`src/rtl/alu_share_arbiter.sv`:
```
// Round-robin sequencer sharing one combinational ALU among NUM_CORES requesters.
// Optional ALU_OPCHECK_EN: op codes > 5 are granted but not forwarded, and they complete with err=1 and result=0.
module alu_share_arbiter #(
   parameter int NUM_CORES = 4,
   parameter int DATA_W    = 16,
   parameter int OP_W      = 3
) (
   input  logic                      i_clk,
   input  logic                      i_rst,
   input  logic [NUM_CORES-1:0]      i_req,
   input  logic [NUM_CORES*DATA_W-1:0] i_bus_in,
   input  logic [NUM_CORES*DATA_W-1:0] i_ac_in,
   input  logic [NUM_CORES*OP_W-1:0] i_op_in,
   output logic [NUM_CORES-1:0]      o_gnt,
   output logic [NUM_CORES-1:0]      o_done,
   output logic [DATA_W-1:0]         o_result,
   output logic                      o_err,
   output logic                      o_busy,
   output logic [DATA_W-1:0]         o_alu_bus,
   output logic [DATA_W-1:0]         o_alu_ac,
   output logic [OP_W-1:0]           o_alu_op,
   input  logic [DATA_W-1:0]         i_alu_data
);

   localparam int IDX_W = (NUM_CORES > 1) ? $clog2(NUM_CORES) : 1;

   typedef enum logic {S_IDLE, S_EXEC} state_t;
   state_t r_state, w_state_next;

   logic [DATA_W-1:0]    w_bus [NUM_CORES];
   logic [DATA_W-1:0]    w_ac  [NUM_CORES];
   logic [OP_W-1:0]      w_op  [NUM_CORES];
   logic [NUM_CORES-1:0] w_elig;
   logic                 w_found;
   logic [IDX_W-1:0]     w_win, w_cand, w_rr_next;
   logic [IDX_W:0]       w_sum;
   logic                 w_bad;

   logic [NUM_CORES-1:0] r_gnt, r_done;
   logic [DATA_W-1:0]    r_result, r_alu_bus, r_alu_ac;
   logic [OP_W-1:0]      r_alu_op;
   logic [IDX_W-1:0]     r_rr, r_owner;

   genvar gi;
   generate
      for (gi = 0; gi < NUM_CORES; gi++) begin : g_unpack
         assign w_bus[gi] = i_bus_in[gi*DATA_W +: DATA_W];
         assign w_ac[gi]  = i_ac_in[gi*DATA_W +: DATA_W];
         assign w_op[gi]  = i_op_in[gi*OP_W +: OP_W];
      end
   endgenerate

   // A core is masked in the cycle its grant is visible, so it cannot win twice on one request.
   assign w_elig = i_req & ~r_gnt;

   always_comb begin
      w_found = 1'b0;
      w_win   = '0;
      w_sum   = '0;
      w_cand  = '0;
      for (int off = 0; off < NUM_CORES; off++) begin
         w_sum = {1'b0, r_rr} + (IDX_W+1)'(off);
         if (w_sum >= (IDX_W+1)'(NUM_CORES))
            w_sum = w_sum - (IDX_W+1)'(NUM_CORES);
         w_cand = w_sum[IDX_W-1:0];
         if (!w_found && w_elig[w_cand]) begin
            w_found = 1'b1;
            w_win   = w_cand;
         end
      end
      w_rr_next = (w_win == IDX_W'(NUM_CORES-1)) ? '0 : w_win + IDX_W'(1);
   end

`ifdef ALU_OPCHECK_EN
   logic r_bad, r_err;
   assign w_bad = (w_op[w_win] > OP_W'(5));
   assign o_err = r_err;

   always_ff @(posedge i_clk or posedge i_rst) begin
      if (i_rst) begin
         r_bad <= 1'b0;
         r_err <= 1'b0;
      end else begin
         r_err <= (r_state == S_EXEC) && r_bad;
         if (w_found)
            r_bad <= w_bad;
      end
   end
`else
   assign w_bad = 1'b0;
   assign o_err = 1'b0;
`endif

   always_ff @(posedge i_clk or posedge i_rst) begin
      if (i_rst)
         r_state <= S_IDLE;
      else
         r_state <= w_state_next;
   end

   always_comb begin
      w_state_next = r_state;
      case (r_state)
         S_IDLE: if (w_found)  w_state_next = S_EXEC;
         S_EXEC: if (!w_found) w_state_next = S_IDLE;
         default:              w_state_next = S_IDLE;
      endcase
   end

   always_ff @(posedge i_clk or posedge i_rst) begin
      if (i_rst) begin
         r_gnt     <= '0;
         r_done    <= '0;
         r_result  <= '0;
         r_alu_bus <= '0;
         r_alu_ac  <= '0;
         r_alu_op  <= '0;
         r_rr      <= '0;
         r_owner   <= '0;
      end else begin
         r_gnt  <= '0;
         r_done <= '0;
         if (r_state == S_EXEC) begin
            r_done[r_owner] <= 1'b1;
`ifdef ALU_OPCHECK_EN
            r_result <= r_bad ? '0 : i_alu_data;
`else
            r_result <= i_alu_data;
`endif
         end
         // Arbitration runs on every edge so a new op can launch while the previous one completes.
         if (w_found) begin
            r_gnt[w_win] <= 1'b1;
            r_owner      <= w_win;
            r_rr         <= w_rr_next;
            if (!w_bad) begin
               r_alu_bus <= w_bus[w_win];
               r_alu_ac  <= w_ac[w_win];
               r_alu_op  <= w_op[w_win];
            end
         end
      end
   end

   assign o_gnt     = r_gnt;
   assign o_done    = r_done;
   assign o_result  = r_result;
   assign o_busy    = (r_state == S_EXEC);
   assign o_alu_bus = r_alu_bus;
   assign o_alu_ac  = r_alu_ac;
   assign o_alu_op  = r_alu_op;

endmodule

```
`config.mk`:
```
export PLATFORM = asap7
export DESIGN_NAME = alu_share_arbiter
export DESIGN_NICKNAME = d
export VERILOG_FILES = /design/src/rtl/alu_share_arbiter.sv
export SDC_FILE = /design/constraint.sdc
export NUM_CORES = 1
export LEC_CHECK = 0
export ABC_AREA = 1
export BUFFER_PORTS_ARGS = -buffer_cell BUFx2_ASAP7_75t_R
export CORE_UTILIZATION = 25
export CORNER = TC
export CTS_BUF_LIST = BUFx8_ASAP7_75t_R
export CTS_CLUSTER_SIZE = 30
export DETAILED_ROUTE_END_ITERATION = 6
export HOLD_SLACK_MARGIN = 10.0
export PLACE_DENSITY = 0.44
export SETUP_SLACK_MARGIN = 50.0
export SYNTH_ARGS = -nofsm -noshare
export SYNTH_HDL_FRONTEND = slang
export SYNTH_SLANG_ARGS = --single-unit
```
`constraint.sdc`:
```
# times in ps, capacitances in fF
create_clock -name i_clk -period 1020 [get_ports i_clk]
set_input_delay 51 -clock i_clk [delete_from_list [all_inputs] [get_ports i_clk]]
set_output_delay 51 -clock i_clk [all_outputs]
set_load 1 [all_outputs]
```
; Yosys cells after proc, flatten, opt, wreduce, memory -nomap -nowiden
; Cells that the tools add are included.
[totals]
register_bits = 64
inputBits = 162
elab_cells = 79
[classes]
n_addsub = 8
order_cmp = 13
eq_ne = 1
muxes = 37
n_bitwise = 3
n_reduce_logical = 8
[ops]
columns = operator, count
row1 = binary-select mux 16 bit (select 2 bit), 2
row2 = two-way mux 16 bit, 4
row3 = "less-than comparator 2 x 3 -> 1 bit, second input constant", 6
row4 = two-way mux 2 bit, 9
row5 = ">= comparator 3 bit, second input constant", 4
row6 = two-way mux 1 bit, 11
row7 = binary-select mux 1 bit (select 2 bit), 4
row8 = two-way mux 4 bit, 2
row9 = "subtractor 2 x 1 -> 2 bit, second input constant", 4
row10 = "adder 2 x 2 -> 3 bit, second input constant", 2
row11 = binary-select mux 3 bit (select 2 bit), 1
row12 = two-way mux 3 bit, 2
row13 = logical AND 1 bit, 5
row14 = bitwise AND 4 bit, 1
row15 = demux 1 bit (select 2 bit), 2
row16 = ">= comparator 2 x 1 -> 1 bit, second input constant", 2
row17 = NOT 4 bit, 1
row18 = "adder 2 x 1 -> 3 bit, second input constant", 1
row19 = ">= comparator 2 x 3 -> 1 bit, second input constant", 1
row20 = logical NOT 1 bit, 3
row21 = NOT 2 -> 3 bit, 1
row22 = "adder 2 x 1 -> 2 bit, second input constant", 1
row23 = "== test 2 bit, second input constant", 1

; Depth between registers and ports, before layout
; Gate-level depths: netlist (run 1).
[logic_depth]
word_depth = 19
ltp_mapped = 15
ltp_nobuf = 12

; Worst setup path before layout (run 1)
; No wires, ideal clock.
[synth_timing]
kind = register to register
from = register r_rr[0]
to = register r_alu_ac[10], in the netlist o_alu_ac[10]
setup_time_ps = 25.5
arrival_time_ps = 346.4
required_time_ps = 994.5
slack_ps = 648.1
path_stages_with_launch = 15
synth_period_minus_slack_ps = 371.9
cell_sequence = DFFASRHQNx1 > BUFx4f > INVx2 > AOI21x1 > NOR2x1 > NOR2x1 > NAND2x1 > NOR2x1 > NOR2x1 > BUFx3 > BUFx2 > OAI21x1 > AOI21x1 > NOR2x1 > AOI21x1
[synth_via]
elab_chain_len = 18
word_cells_on_any_way = 41
cone_classes = add/sub (7) / order compare (4) / mux (23) / bitwise (1) / reduce/logical (6)
[synth_rtl]
columns = item, line
row1 = "start, declared", 42  ; logic [IDX_W-1:0] r_rr, r_owner;
row2 = "start signal, assigned", 135  ; r_rr <= w_rr_next;
row3 = branches (longest 18 deep; another with adder 2 x 1 -> 3 bit), -
row4 = "end signal, assigned", 138  ; r_alu_ac <= w_ac[w_win];
row5 = "end, declared", 40  ; logic [DATA_W-1:0] r_result, r_alu_bus, r_alu_ac;
; Several ways; the timed one is not identified. The select of a mux whose other input is x is not followed.
; A chain may end at the register's enable or synchronous reset.

; Worst setup path after layout (run 1)
[layout_timing]
from = register r_rr[0]
to = register r_alu_bus[9], in the netlist o_alu_bus[9]
[layout_via]
elab_chain_len = 18
word_cells_on_any_way = 41
cone_classes = add/sub (7) / order compare (4) / mux (23) / bitwise (1) / reduce/logical (6)
[layout_rtl]
columns = item, line
row1 = branches (longest 18 deep; another with adder 2 x 1 -> 3 bit), -
row2 = "end signal, assigned", 137  ; r_alu_bus <= w_bus[w_win];
row3 = "end, declared", 40
; Several ways; the timed one is not identified. The select of a mux whose other input is x is not followed.

==> results of run 1 <==
[layer usage]
metal,GRT usage,vias up
M7,0,-
M6,0,0
M5,0.0325,0
M4,0.0516,105
M3,0.126,355
M2,0.161,3519
M1,-,2479
[area by class of cell]
| type | instances | share of cell area |
|---|---|---|
| Tap cell | 132 | 0.0380 |
| Clock buffer | 9 | 0.0155 |
| Sequential cell | 64 | 0.239 |
| Timing Repair Buffer | 230 | 0.168 |
| Tie cell | 65 | 0.0280 |
| Clock inverter | 6 | 0.00431 |
| Multi-Input combinational cell | 416 | 0.472 |
| Inverter | 79 | 0.0349 |
[cells by family after synthesis]
logic type,Yosys count,share of synthesized area
AO/OA/AOI/OAI,218,0.310
XOR/XNOR,2,0.00416
buffers and inverters,133,0.105
flip-flops,64,0.301
other,2,0.00108
AND/OR/NAND/NOR,196,0.280
[state kept, by name, indices dropped and copies added, names as in the netlist]
| name | flops |
|---|---|
| o_alu_bus | 16 |
| o_busy | 1 |
| r_owner | 2 |
| o_done | 4 |
| o_gnt | 4 |
| r_rr | 2 |
| o_result | 16 |
| o_alu_op | 3 |
| o_alu_ac | 16 |
[metrics by stage]
stage                     hold slack (ps)  utilization
after global placement               68.8        0.311
after global routing                 13.3        0.317
final                                16.4        0.317
after floorplan                      58.1            -
after CTS                            13.9        0.317
after detailed placement             68.2        0.311
[cells in the final DEF (no fill, tap or decap), types with 9 or more instances in the layout]
master                   count
OAI21x1_ASAP7_75t_R         77
NAND2x1_ASAP7_75t_R         11
NAND3x1_ASAP7_75t_R         68
DFFASRHQNx1_ASAP7_75t_R     64
AO21x1_ASAP7_75t_R          16
AOI21x1_ASAP7_75t_R        121
AND3x1_ASAP7_75t_R          42
BUFx8_ASAP7_75t_R            9
BUFx2_ASAP7_75t_R          221
INVx1_ASAP7_75t_R           74
TIEHIx1_ASAP7_75t_R         64
NOR2x1_ASAP7_75t_R          66
[worst min path at each step]
| stage | startpoint | slack, ps | to |
|---|---|---|---|
| final | i_alu_data[12] | 16 | o_result[12] |
| after global routing | i_alu_data[0] | 13 | o_result[0] |
| after CTS | i_alu_data[0] | 14 | o_result[0] |
| after detailed placement | r_owner[0] | 68 | o_done[0] |
| after global placement | r_owner[0] | 69 | o_done[0] |
| after floorplan | i_alu_data[0] | 58 | o_result[0] |
==> metrics, run 1 <==
beginning of the critical path r_rr[0]; async set-reset flop share out of synthesis 1.00; Rows 66; MaxCap Viol Count 0; Crit path arrival time 736 ps; port bufs 221; worst setup path class reg -> reg; setup_tns 0 ps; maximum number of buffers from clock root to sink 2; count of instances resized after the clock tree is built 0; global-route wire length before repair 3690 µm; Die Y 20.0 µm; Post-CTS Repair Setup Buffers 0; end point of the critical path o_alu_bus[9]; most instantiated flip-flop cell in the synthesis netlist DFFASRHQNx1_ASAP7_75t_R; drt drc 0; Syn Std Cell Area 80.6 µm²; setup slack of the most critical reg-to-reg path 313 ps; worst clock skew 2.78 ps; Final Critical Period 707 ps; DRC violation total after the first TritonRoute iteration 125; total of endpoints with negative setup slack in the final report 0; Fmax achieved 1.41 GHz; # H-tree levels 3; peak per-stage delay on the critical path 124 ps; number of buffer and inverter instances along the worst setup path 4; most frequently used cell type in the post-synthesis netlist AOI21x1_ASAP7_75t_R; number of nets at the end of the flow 1027; Worst Setup Slack, final 313 ps; worst hold path cell count 2; CP Depth 13; Area contributors post-synth DFFASRHQNx1_ASAP7_75t_R, AOI21x1_ASAP7_75t_R, NAND3x1_ASAP7_75t_R; number of hold violations in the final report 0; synth unique cells 26; initial standard-cell utilization of the core 0.252; proportion of layout cells with a drive suffix above 1 0.298; type of element launching the critical path flip-flop; slew at the pin closest to its max-slew limit 303 ps; Max-Slew Margin vs Limit 0.0522; CP delay by family, top buffers and inverters; CTS Hold Buffers Added 0; total die area 398 µm²; die boundary width 20.0 µm; cell accounting for the most synthesized area DFFASRHQNx1_ASAP7_75t_R; number of detailed-route iterations in the first pass 3; period utilisation layout 0.693; number of placed I/O pins 223; length in cells of the worst reg-to-reg path 13; number of standard cells in the final layout excluding fillers 1001; number of routed nets with antenna violations 0; number of diodes 0; WL M2 952 µm; drt wl/cell 2.43 µm; slowest cell on the critical path DFFASRHQNx1_ASAP7_75t_R; Max Transition Viols Final 0; routed wire length on M4 313 µm; grt total ovfl 0; Syn Inst Count 615; Crit Path Max Fanout 71; critical path required time 1049 ps; sink count of the clock tree 64; standard cell area after detailed placement 99.4 µm²; total routing resource utilization after global routing 0.0745; launch instance of the worst register-to-register path r_rr[0]; detailed placer's ending HPWL 1800 µm; Yosys Warn Count 1; largest net degree at the start of global routing 72; run status completed; M3 routed WL 1000 µm; via count of the first global-routing pass 6370; combined flip-flop and latch cell area 24.3 µm²; fraction of post-synthesis cell area in the top cell type by area 0.301; Core ar. 319 µm²; Post-Syn Area per Cell 0.131 µm²; vias per cell 6.45; post-place setup slack 346 ps; combined area of the multi-input logic cells 47.9 µm²; RSZ-0062 raised after global routing false; cell count after placement 986; top layer used by detailed routing M5; CTS clock-pin slew for the worst setup and hold paths 16 ps; number of fill cells in the layout 1653; detailed-route via count 6458; Seq cells post-synth 64; Root Driver BUFx8_ASAP7_75t_R; sequential area share after synthesis 0.301; Commonest cells post-synth AOI21x1_ASAP7_75t_R, OAI21x1_ASAP7_75t_R, INVx1_ASAP7_75t_R; capture instance of the worst register-to-register path o_alu_bus[9]; clock buffer count from CTS 9; TritonCTS clock tree done; final WL 2430 µm; Skew-Pair Late Insertion Delay 54 ps; cell-by-cell trace of the critical path AOI21x1 > INVx1 > AOI21x1 > NOR2x1 > NOR2x1 > NAND2x2 > BUFx6f > INVx3 > BUFx3 > OAI21x1 > AOI21x1 > NOR2x1 > AOI21x1; post-route cell area 101 µm²; Synth-to-Final Area Change 25.7%; Critical Path Most Common Cell AOI21x1_ASAP7_75t_R; RePlAce Congestion 0.541; Min-Delay Path Class in -> reg; critical path capture point type flip-flop
Power of run 1 is left out: the tool's default activity adds up to more than one toggle a clock period on the data nets, which glitch-free logic cannot reach.
==> inputs of run 2 (changes only) <==
==> constraint.sdc (replaced) <==
# times in ps, capacitances in fF
create_clock -name i_clk -period 670 [get_ports i_clk]
set_input_delay 33.5 -clock i_clk [delete_from_list [all_inputs] [get_ports i_clk]]
set_output_delay 33.5 -clock i_clk [all_outputs]
set_load 1 [all_outputs]
==> run 2 against run 1 <==
Global-route usage about the same. Die area unchanged. Count of clock-buffer cells in the layout grew 2. Non-clock buffer count up 23. Clock skew shrank 0.22 ps. Routed wire length is 0.70% lower. Cell area rose by 2.3%. First-iteration DRC count grew 4.0%. Fmax grew 40%. Sequential cell count did not move. Via count up 0.77%. Cell count is 2.3% higher.
==> metrics, run 2 (synthesized netlist as in run 1, its figures left out) <==
drt drc 0 (unchanged); period utilisation layout 0.754 (+0.0612); number of detailed-route iterations in the first pass 4 (+1); worst setup path class reg -> reg; setup slack of the most critical reg-to-reg path 165 ps (-148 ps); total of endpoints with negative setup slack in the final report 0 (unchanged); Crit Path Max Fanout 34 (-52%); number of nets at the end of the flow 1050 (+2.2%); Max Transition Viols Final 0 (unchanged); number of diodes 0 (unchanged); via count of the first global-routing pass 6453 (+1.3%); MaxCap Viol Count 0 (unchanged); proportion of layout cells with a drive suffix above 1 0.315 (+0.0170); capture instance of the worst register-to-register path o_alu_bus[8]; number of buffer and inverter instances along the worst setup path 3 (-1); slowest cell on the critical path DFFASRHQNx1_ASAP7_75t_R; Skew-Pair Late Insertion Delay 54 ps (about the same); RePlAce Congestion 0.546 (+0.91%); detailed-route via count 6508 (+0.77%); length in cells of the worst reg-to-reg path 13 (unchanged); setup_tns 0 ps (unchanged); Min-Delay Startpoint i_ac_in[43]; most common library cell in the layout ignoring fill and taps BUFx2_ASAP7_75t_R; CP delay by family, top simple AND/OR/NAND/NOR gates; beginning of the critical path r_rr[0]; detailed placer's ending HPWL 1780 µm (-1.4%); run status completed; critical path capture point type flip-flop; die boundary width 20.0 µm (unchanged); CTS clock-pin slew for the worst setup and hold paths 17 ps (about the same); RSZ-0062 raised after global routing false; Die Y 20.0 µm (unchanged); CTS Hold Buffers Added 18 (+18); initial standard-cell utilization of the core 0.252 (unchanged); worst clock skew 2.57 ps (-0.215 ps); clock buffer count from CTS 9 (unchanged); critical path required time 702 ps (-347 ps); worst hold path cell count 5 (+3); Final Critical Period 505 ps (-202 ps); TritonCTS clock tree done; Crit path arrival time 537 ps (-199 ps); port bufs 221 (unchanged); final WL 2410 µm (-0.70%); peak per-stage delay on the critical path 64 ps (-59 ps); Critical Path Most Common Cell NOR2x1_ASAP7_75t_R; number of fill cells in the layout 1660 (+0.42%); vias per cell 6.36 (-1.5%); Max-Slew Margin vs Limit 0.0492 (-0.00299); Min-Delay Path Class in -> reg; # H-tree levels 3 (unchanged); DRC violation total after the first TritonRoute iteration 130 (+4.0%); Root Driver BUFx8_ASAP7_75t_R; launch instance of the worst register-to-register path r_rr[0]; number of placed I/O pins 223 (unchanged); number of hold violations in the final report 0 (unchanged); Synth-to-Final Area Change 28.7%; maximum number of buffers from clock root to sink 2 (unchanged); Fmax achieved 1.98 GHz (+40%); Rows 66 (unchanged); number of routed nets with antenna violations 0 (unchanged); type of element launching the critical path flip-flop; total routing resource utilization after global routing 0.0741 (-0.000381); cell-by-cell trace of the critical path BUFx3 > AOI21x1 > NOR2x1 > NOR2x1 > NAND2x1 > NOR2x1 > NAND2x1 > NAND2x2 > INVx2 > BUFx3 > AOI21x1 > NOR2x1 > AOI21x1; sink count of the clock tree 64 (unchanged); largest net degree at the start of global routing 71 (-1.4%); worst min-delay path endpoint o_alu_ac[11]; slew at the pin closest to its max-slew limit 304 ps (+0.956 ps); total die area 398 µm² (unchanged); count of instances resized after the clock tree is built 0 (unchanged); grt total ovfl 0 (unchanged); drt wl/cell 2.36 µm (-2.9%); Core ar. 319 µm² (unchanged); commonest cells after routing, fill and taps aside BUFx2_ASAP7_75t_R, AOI21x1_ASAP7_75t_R, OAI21x1_ASAP7_75t_R; Post-CTS Repair Setup Buffers 0 (unchanged); global-route wire length before repair 3700 µm (+0.30%)
-- run 2: layer usage --
metal	vias up	GRT usage	wire length, µm
M7	-	0	0
M3	370	0.127	1010
M2	3508	0.163	946
M1	2525	-	-
M4	105	0.0476	301
M5	0	0.0307	152
M6	0	0	0
-- run 2: worst max-delay path by stage --
| stage | to | depth (start not counted) | slack, ps |
|---|---|---|---|
| 2_1_floorplan | o_alu_ac[10] | 14 | 298 |
| 3_3_place_gp | o_alu_bus[8] | 13 | 185 |
| 3_5_place_dp | o_alu_ac[8] | 13 | 180 |
| 4_1_cts | o_alu_bus[8] | 13 | 180 |
| 5_1_grt | o_alu_bus[8] | 13 | 147 |
| 6_report | o_alu_bus[8] | 13 | 165 |
-- run 2: final cells by class --
class,instances,area (µm²),share of cell area
multi-input combinational,416,47.9,0.461
sequential,64,24.3,0.234
timing repair buffer,253,19.2,0.185
tap,132,3.85,0.0371
inverter,79,3.54,0.0341
tie,65,2.84,0.0274
clock buffer,11,1.92,0.0185
clock inverter,4,0.248,0.00239
-- run 2: tightest hold or removal path, stage by stage --
cell and delay, ps:
BUFx2_ASAP7_75t_R 16, OAI21x1_ASAP7_75t_R 7, AOI21x1_ASAP7_75t_R 8, NOR2x1_ASAP7_75t_R 10, AOI21x1_ASAP7_75t_R 9
-- run 2: stage by stage --
stage,util,worst slack [ps],std cells,hold slack (ps),instance area (µm²)
5_1_grt,0.325,147,1024,14.0,104
3_3_place_gp,0.313,185,990,57.7,99.8
2_1_floorplan,-,298,678,40.6,83.4
4_1_cts,0.323,180,1023,13.8,103
3_5_place_dp,0.313,180,990,58.0,99.8
6_report,0.325,165,1024,14.8,104
Power of run 2 is left out for the same reason.
==> inputs of run 3 (changes only) <==
--- a/config.mk
+++ b/config.mk
@@ -5,7 +5,7 @@
 export SDC_FILE = /design/constraint.sdc
 export NUM_CORES = 1
 export LEC_CHECK = 0
-export ABC_AREA = 1
+export ABC_AREA = 0
 export BUFFER_PORTS_ARGS = -buffer_cell BUFx2_ASAP7_75t_R
 export CORE_UTILIZATION = 25
 export CORNER = TC
@@ -13,7 +13,7 @@
 export CTS_CLUSTER_SIZE = 30
 export DETAILED_ROUTE_END_ITERATION = 6
 export HOLD_SLACK_MARGIN = 10.0
-export PLACE_DENSITY = 0.44
+export PLACE_DENSITY = 0.48
 export SETUP_SLACK_MARGIN = 50.0
 export SYNTH_ARGS = -nofsm -noshare
 export SYNTH_HDL_FRONTEND = slang
==> constraint.sdc (replaced) <==
# times in ps, capacitances in fF
create_clock -name i_clk -period 463 [get_ports i_clk]
set_input_delay 23.15 -clock i_clk [delete_from_list [all_inputs] [get_ports i_clk]]
set_output_delay 23.15 -clock i_clk [all_outputs]
set_load 1 [all_outputs]
==> run 3 against run 2 <==
Sequential share of layout area up 5.4 points. Critical path type unchanged. Cell area down 19%. Hold slack worse by 2.4 ps. Clock skew up 0.93 ps. Largest cell class unchanged. Sequential cell count unchanged.
==> metrics, run 3 <==
number of hold violations in the final report 0 (unchanged); sw frac 0.393; post-route cell area 84.4 µm² (-19%); P_leak 0.0567 µW; async set-reset flop share out of synthesis 1.00 (unchanged); critical path required time 498 ps (-203 ps); beginning of the critical path r_rr[0]; CTS Hold Buffers Added 39 (+21); sequential area share after synthesis 0.407 (+0.106); initial standard-cell utilization of the core 0.256 (+0.00403); cell accounting for the most synthesized area DFFASRHQNx1_ASAP7_75t_R; number of placed I/O pins 223 (unchanged); slew at the pin closest to its max-slew limit 179 ps (-125 ps); GR M2 Demand/Resource 0.177 (+0.0137); RePlAce Congestion 0.547 (+0.24%); maximum number of buffers from clock root to sink 2 (unchanged); port bufs 221 (unchanged); Cell Pwr Density 13000 nW/µm²; total die area 305 µm² (-24%); worst setup path class reg -> reg; critical path capture point type flip-flop; clock buffer count from CTS 9 (unchanged); proportion of layout cells with a drive suffix above 1 0.494 (+0.179); Syn Inst Count 434 (-29%); via count of the first global-routing pass 5715 (-11%); Synth-to-Final Area Change 41.4%; Yosys Warn Count 1 (unchanged); Min-Delay Path Class in -> reg; combined area of the multi-input logic cells 28.6 µm² (-40%); Commonest cells post-synth INVx1_ASAP7_75t_R, DFFASRHQNx1_ASAP7_75t_R, AO21x1_ASAP7_75t_R; drt wl/cell 2.48 µm (+5.2%); detailed placer's ending HPWL 1500 µm (-15%); share of power burned in registers 0.272; combinational power share 0.598; most common library cell in the layout ignoring fill and taps BUFx2_ASAP7_75t_R; period utilisation layout 0.725 (-0.0291); global-route wire length before repair 3110 µm (-16%); total routing resource utilization after global routing 0.0829 (+0.00880); Rows 56 (-15%); launch instance of the worst register-to-register path r_rr[0]; largest net degree at the start of global routing 50 (-30%); count of instances resized after the clock tree is built 0 (unchanged); drt drc 0 (unchanged); die boundary width 17.5 µm (-13%); TritonCTS clock tree done; most crowded layer after global routing M2; Core ar. 233 µm² (-27%); total of endpoints with negative setup slack in the final report 0 (unchanged); setup_tns 0 ps (unchanged); number of diodes 0 (unchanged); Max-Slew Margin vs Limit 0.440 (+0.391); Crit path arrival time 371 ps (-166 ps); number of standard cells in the final layout excluding fillers 853 (-17%); type of element launching the critical path flip-flop; run status completed; M4 track demand over resource in global routing 0.0261 (-0.0214); # H-tree levels 3 (unchanged); grt total ovfl 0 (unchanged); Seq cells post-synth 64 (unchanged); DRC violation total after the first TritonRoute iteration 185 (+42%); Min-Delay Startpoint i_bus_in[2]; vias per cell 6.91 (+8.8%); cell count after placement 795 (-20%); number of routed nets with antenna violations 0 (unchanged); combined flip-flop and latch cell area 24.3 µm² (unchanged); CP Depth 6 (-7); clock power share 0.130; CP delay by family, top compound AO/OA/AOI/OAI gates; worst hold path cell count 3 (-2); Skew-Pair Late Insertion Delay 54 ps (about the same); maximum vdd ir drop 2850 µV; Max Transition Viols Final 0 (unchanged); MaxCap Viol Count 0 (unchanged); number of fill cells in the layout 1205 (-27%); Post-CTS Repair Setup Buffers 0 (unchanged); net switching power 430 µW; sink count of the clock tree 64 (unchanged); final WL 2110 µm (-12%); synth unique cells 25 (-3.8%); number of buffer and inverter instances along the worst setup path 2 (-1); detailed-route via count 5896 (-9.4%); Internal 665 µW; most instantiated flip-flop cell in the synthesis netlist DFFASRHQNx1_ASAP7_75t_R; number of detailed-route iterations in the first pass 4 (unchanged); Syn Std Cell Area 59.7 µm² (-26%); worst clock skew 3.50 ps (+0.932 ps); fraction of post-synthesis cell area in the top cell type by area 0.407 (+0.106); length in cells of the worst reg-to-reg path 6 (-7); Area contributors post-synth DFFASRHQNx1_ASAP7_75t_R, AO221x1_ASAP7_75t_R, AND4x1_ASAP7_75t_R; commonest cells after routing, fill and taps aside BUFx2_ASAP7_75t_R, INVx1_ASAP7_75t_R, DFFASRHQNx1_ASAP7_75t_R, TIEHIx1_ASAP7_75t_R, AO21x1_ASAP7_75t_R; Die Y 17.5 µm (-13%); M3 track utilization from global routing 0.157 (+0.0305); Fmax achieved 2.98 GHz (+51%); Final Critical Period 336 ps (-170 ps); RSZ-0062 raised after global routing false; slowest cell on the critical path DFFASRHQNx1_ASAP7_75t_R; standard cell area after detailed placement 79.2 µm² (-21%); CTS clock-pin slew for the worst setup and hold paths 16 ps (about the same); most frequently used cell type in the post-synthesis netlist INVx1_ASAP7_75t_R; cell-by-cell trace of the critical path INVx1 > OA221x2 > OA22x2 > NOR2x1 > BUFx6f > AO221x1; number of nets at the end of the flow 898 (-14%); peak per-stage delay on the critical path 74 ps (+10 ps); Crit Path Max Fanout 19 (-44%); Post-Syn Area per Cell 0.138 µm² (+4.9%); Root Driver BUFx8_ASAP7_75t_R
[run 3: worst register-to-register path, stage delays in order, from the launching register on]
cell	delay, ps
DFFASRHQNx1_ASAP7_75t_R	74
INVx1_ASAP7_75t_R	28
OA221x2_ASAP7_75t_R	41
OA22x2_ASAP7_75t_R	29
NOR2x1_ASAP7_75t_R	62
BUFx6f_ASAP7_75t_R	47
AO221x1_ASAP7_75t_R	37
[run 3: power by group through the flow]
stage	logic (µW)	registers [µW]	clock network [µW]
6_report	656	298	142
5_1_grt	691	301	150
4_1_cts	661	298	145
3_5_place_dp	654	302	0
3_3_place_gp	648	301	0
2_1_floorplan	516	296	0
[run 3: area by class of cell]
class                      instances  area share
clock buffer                       9      0.0187
clock inverter                     7     0.00674
inverter                          67      0.0349
multi-input combinational        254       0.339
sequential                        64       0.288
tap                              112      0.0387
tie                               65      0.0337
timing repair buffer             275       0.240
[run 3: cells by family (layout without fill, tap and decap cells)]
kind of cell,Yosys count,count (layout),synth area share
buffers and inverters,114,358,0.112
other,2,65,0.00147
AO/OA/AOI/OAI,143,143,0.298
AND/OR/NAND/NOR,111,111,0.182
flip-flops,64,64,0.407
[run 3: layer usage]
metal | vias up | routed length (µm)
M7 | - | 0
M4 | 161 | 193
M5 | 2 | 199
M6 | 2 | 0
M1 | 2143 | -
M2 | 3167 | 773
M3 | 421 | 947
[run 3: final timing paths]
path | end | slack [ps]
worst min-delay path | o_alu_bus[2] | 12
worst max register to register | o_alu_ac[0] | 127
worst min register to register | r_rr[0] | 70
min in group asynchronous | o_alu_ac[13] | 17
max in group asynchronous | o_result[14] | 332
worst max-delay path | o_alu_ac[0] | 127
[run 3: stage by stage]
stage / util / hold WS (ps) / setup slack [ps] / power [µW]
2_1_floorplan: - / 30.3 / 170 / 812
3_3_place_gp: 0.340 / 47.9 / 132 / 949
3_5_place_dp: 0.340 / 48.0 / 128 / 955
4_1_cts: 0.362 / 10.2 / 128 / 1100
5_1_grt: 0.363 / 11.1 / 116 / 1140
6_report: 0.363 / 12.3 / 127 / 1100
(Power assumes the default switching activity.)
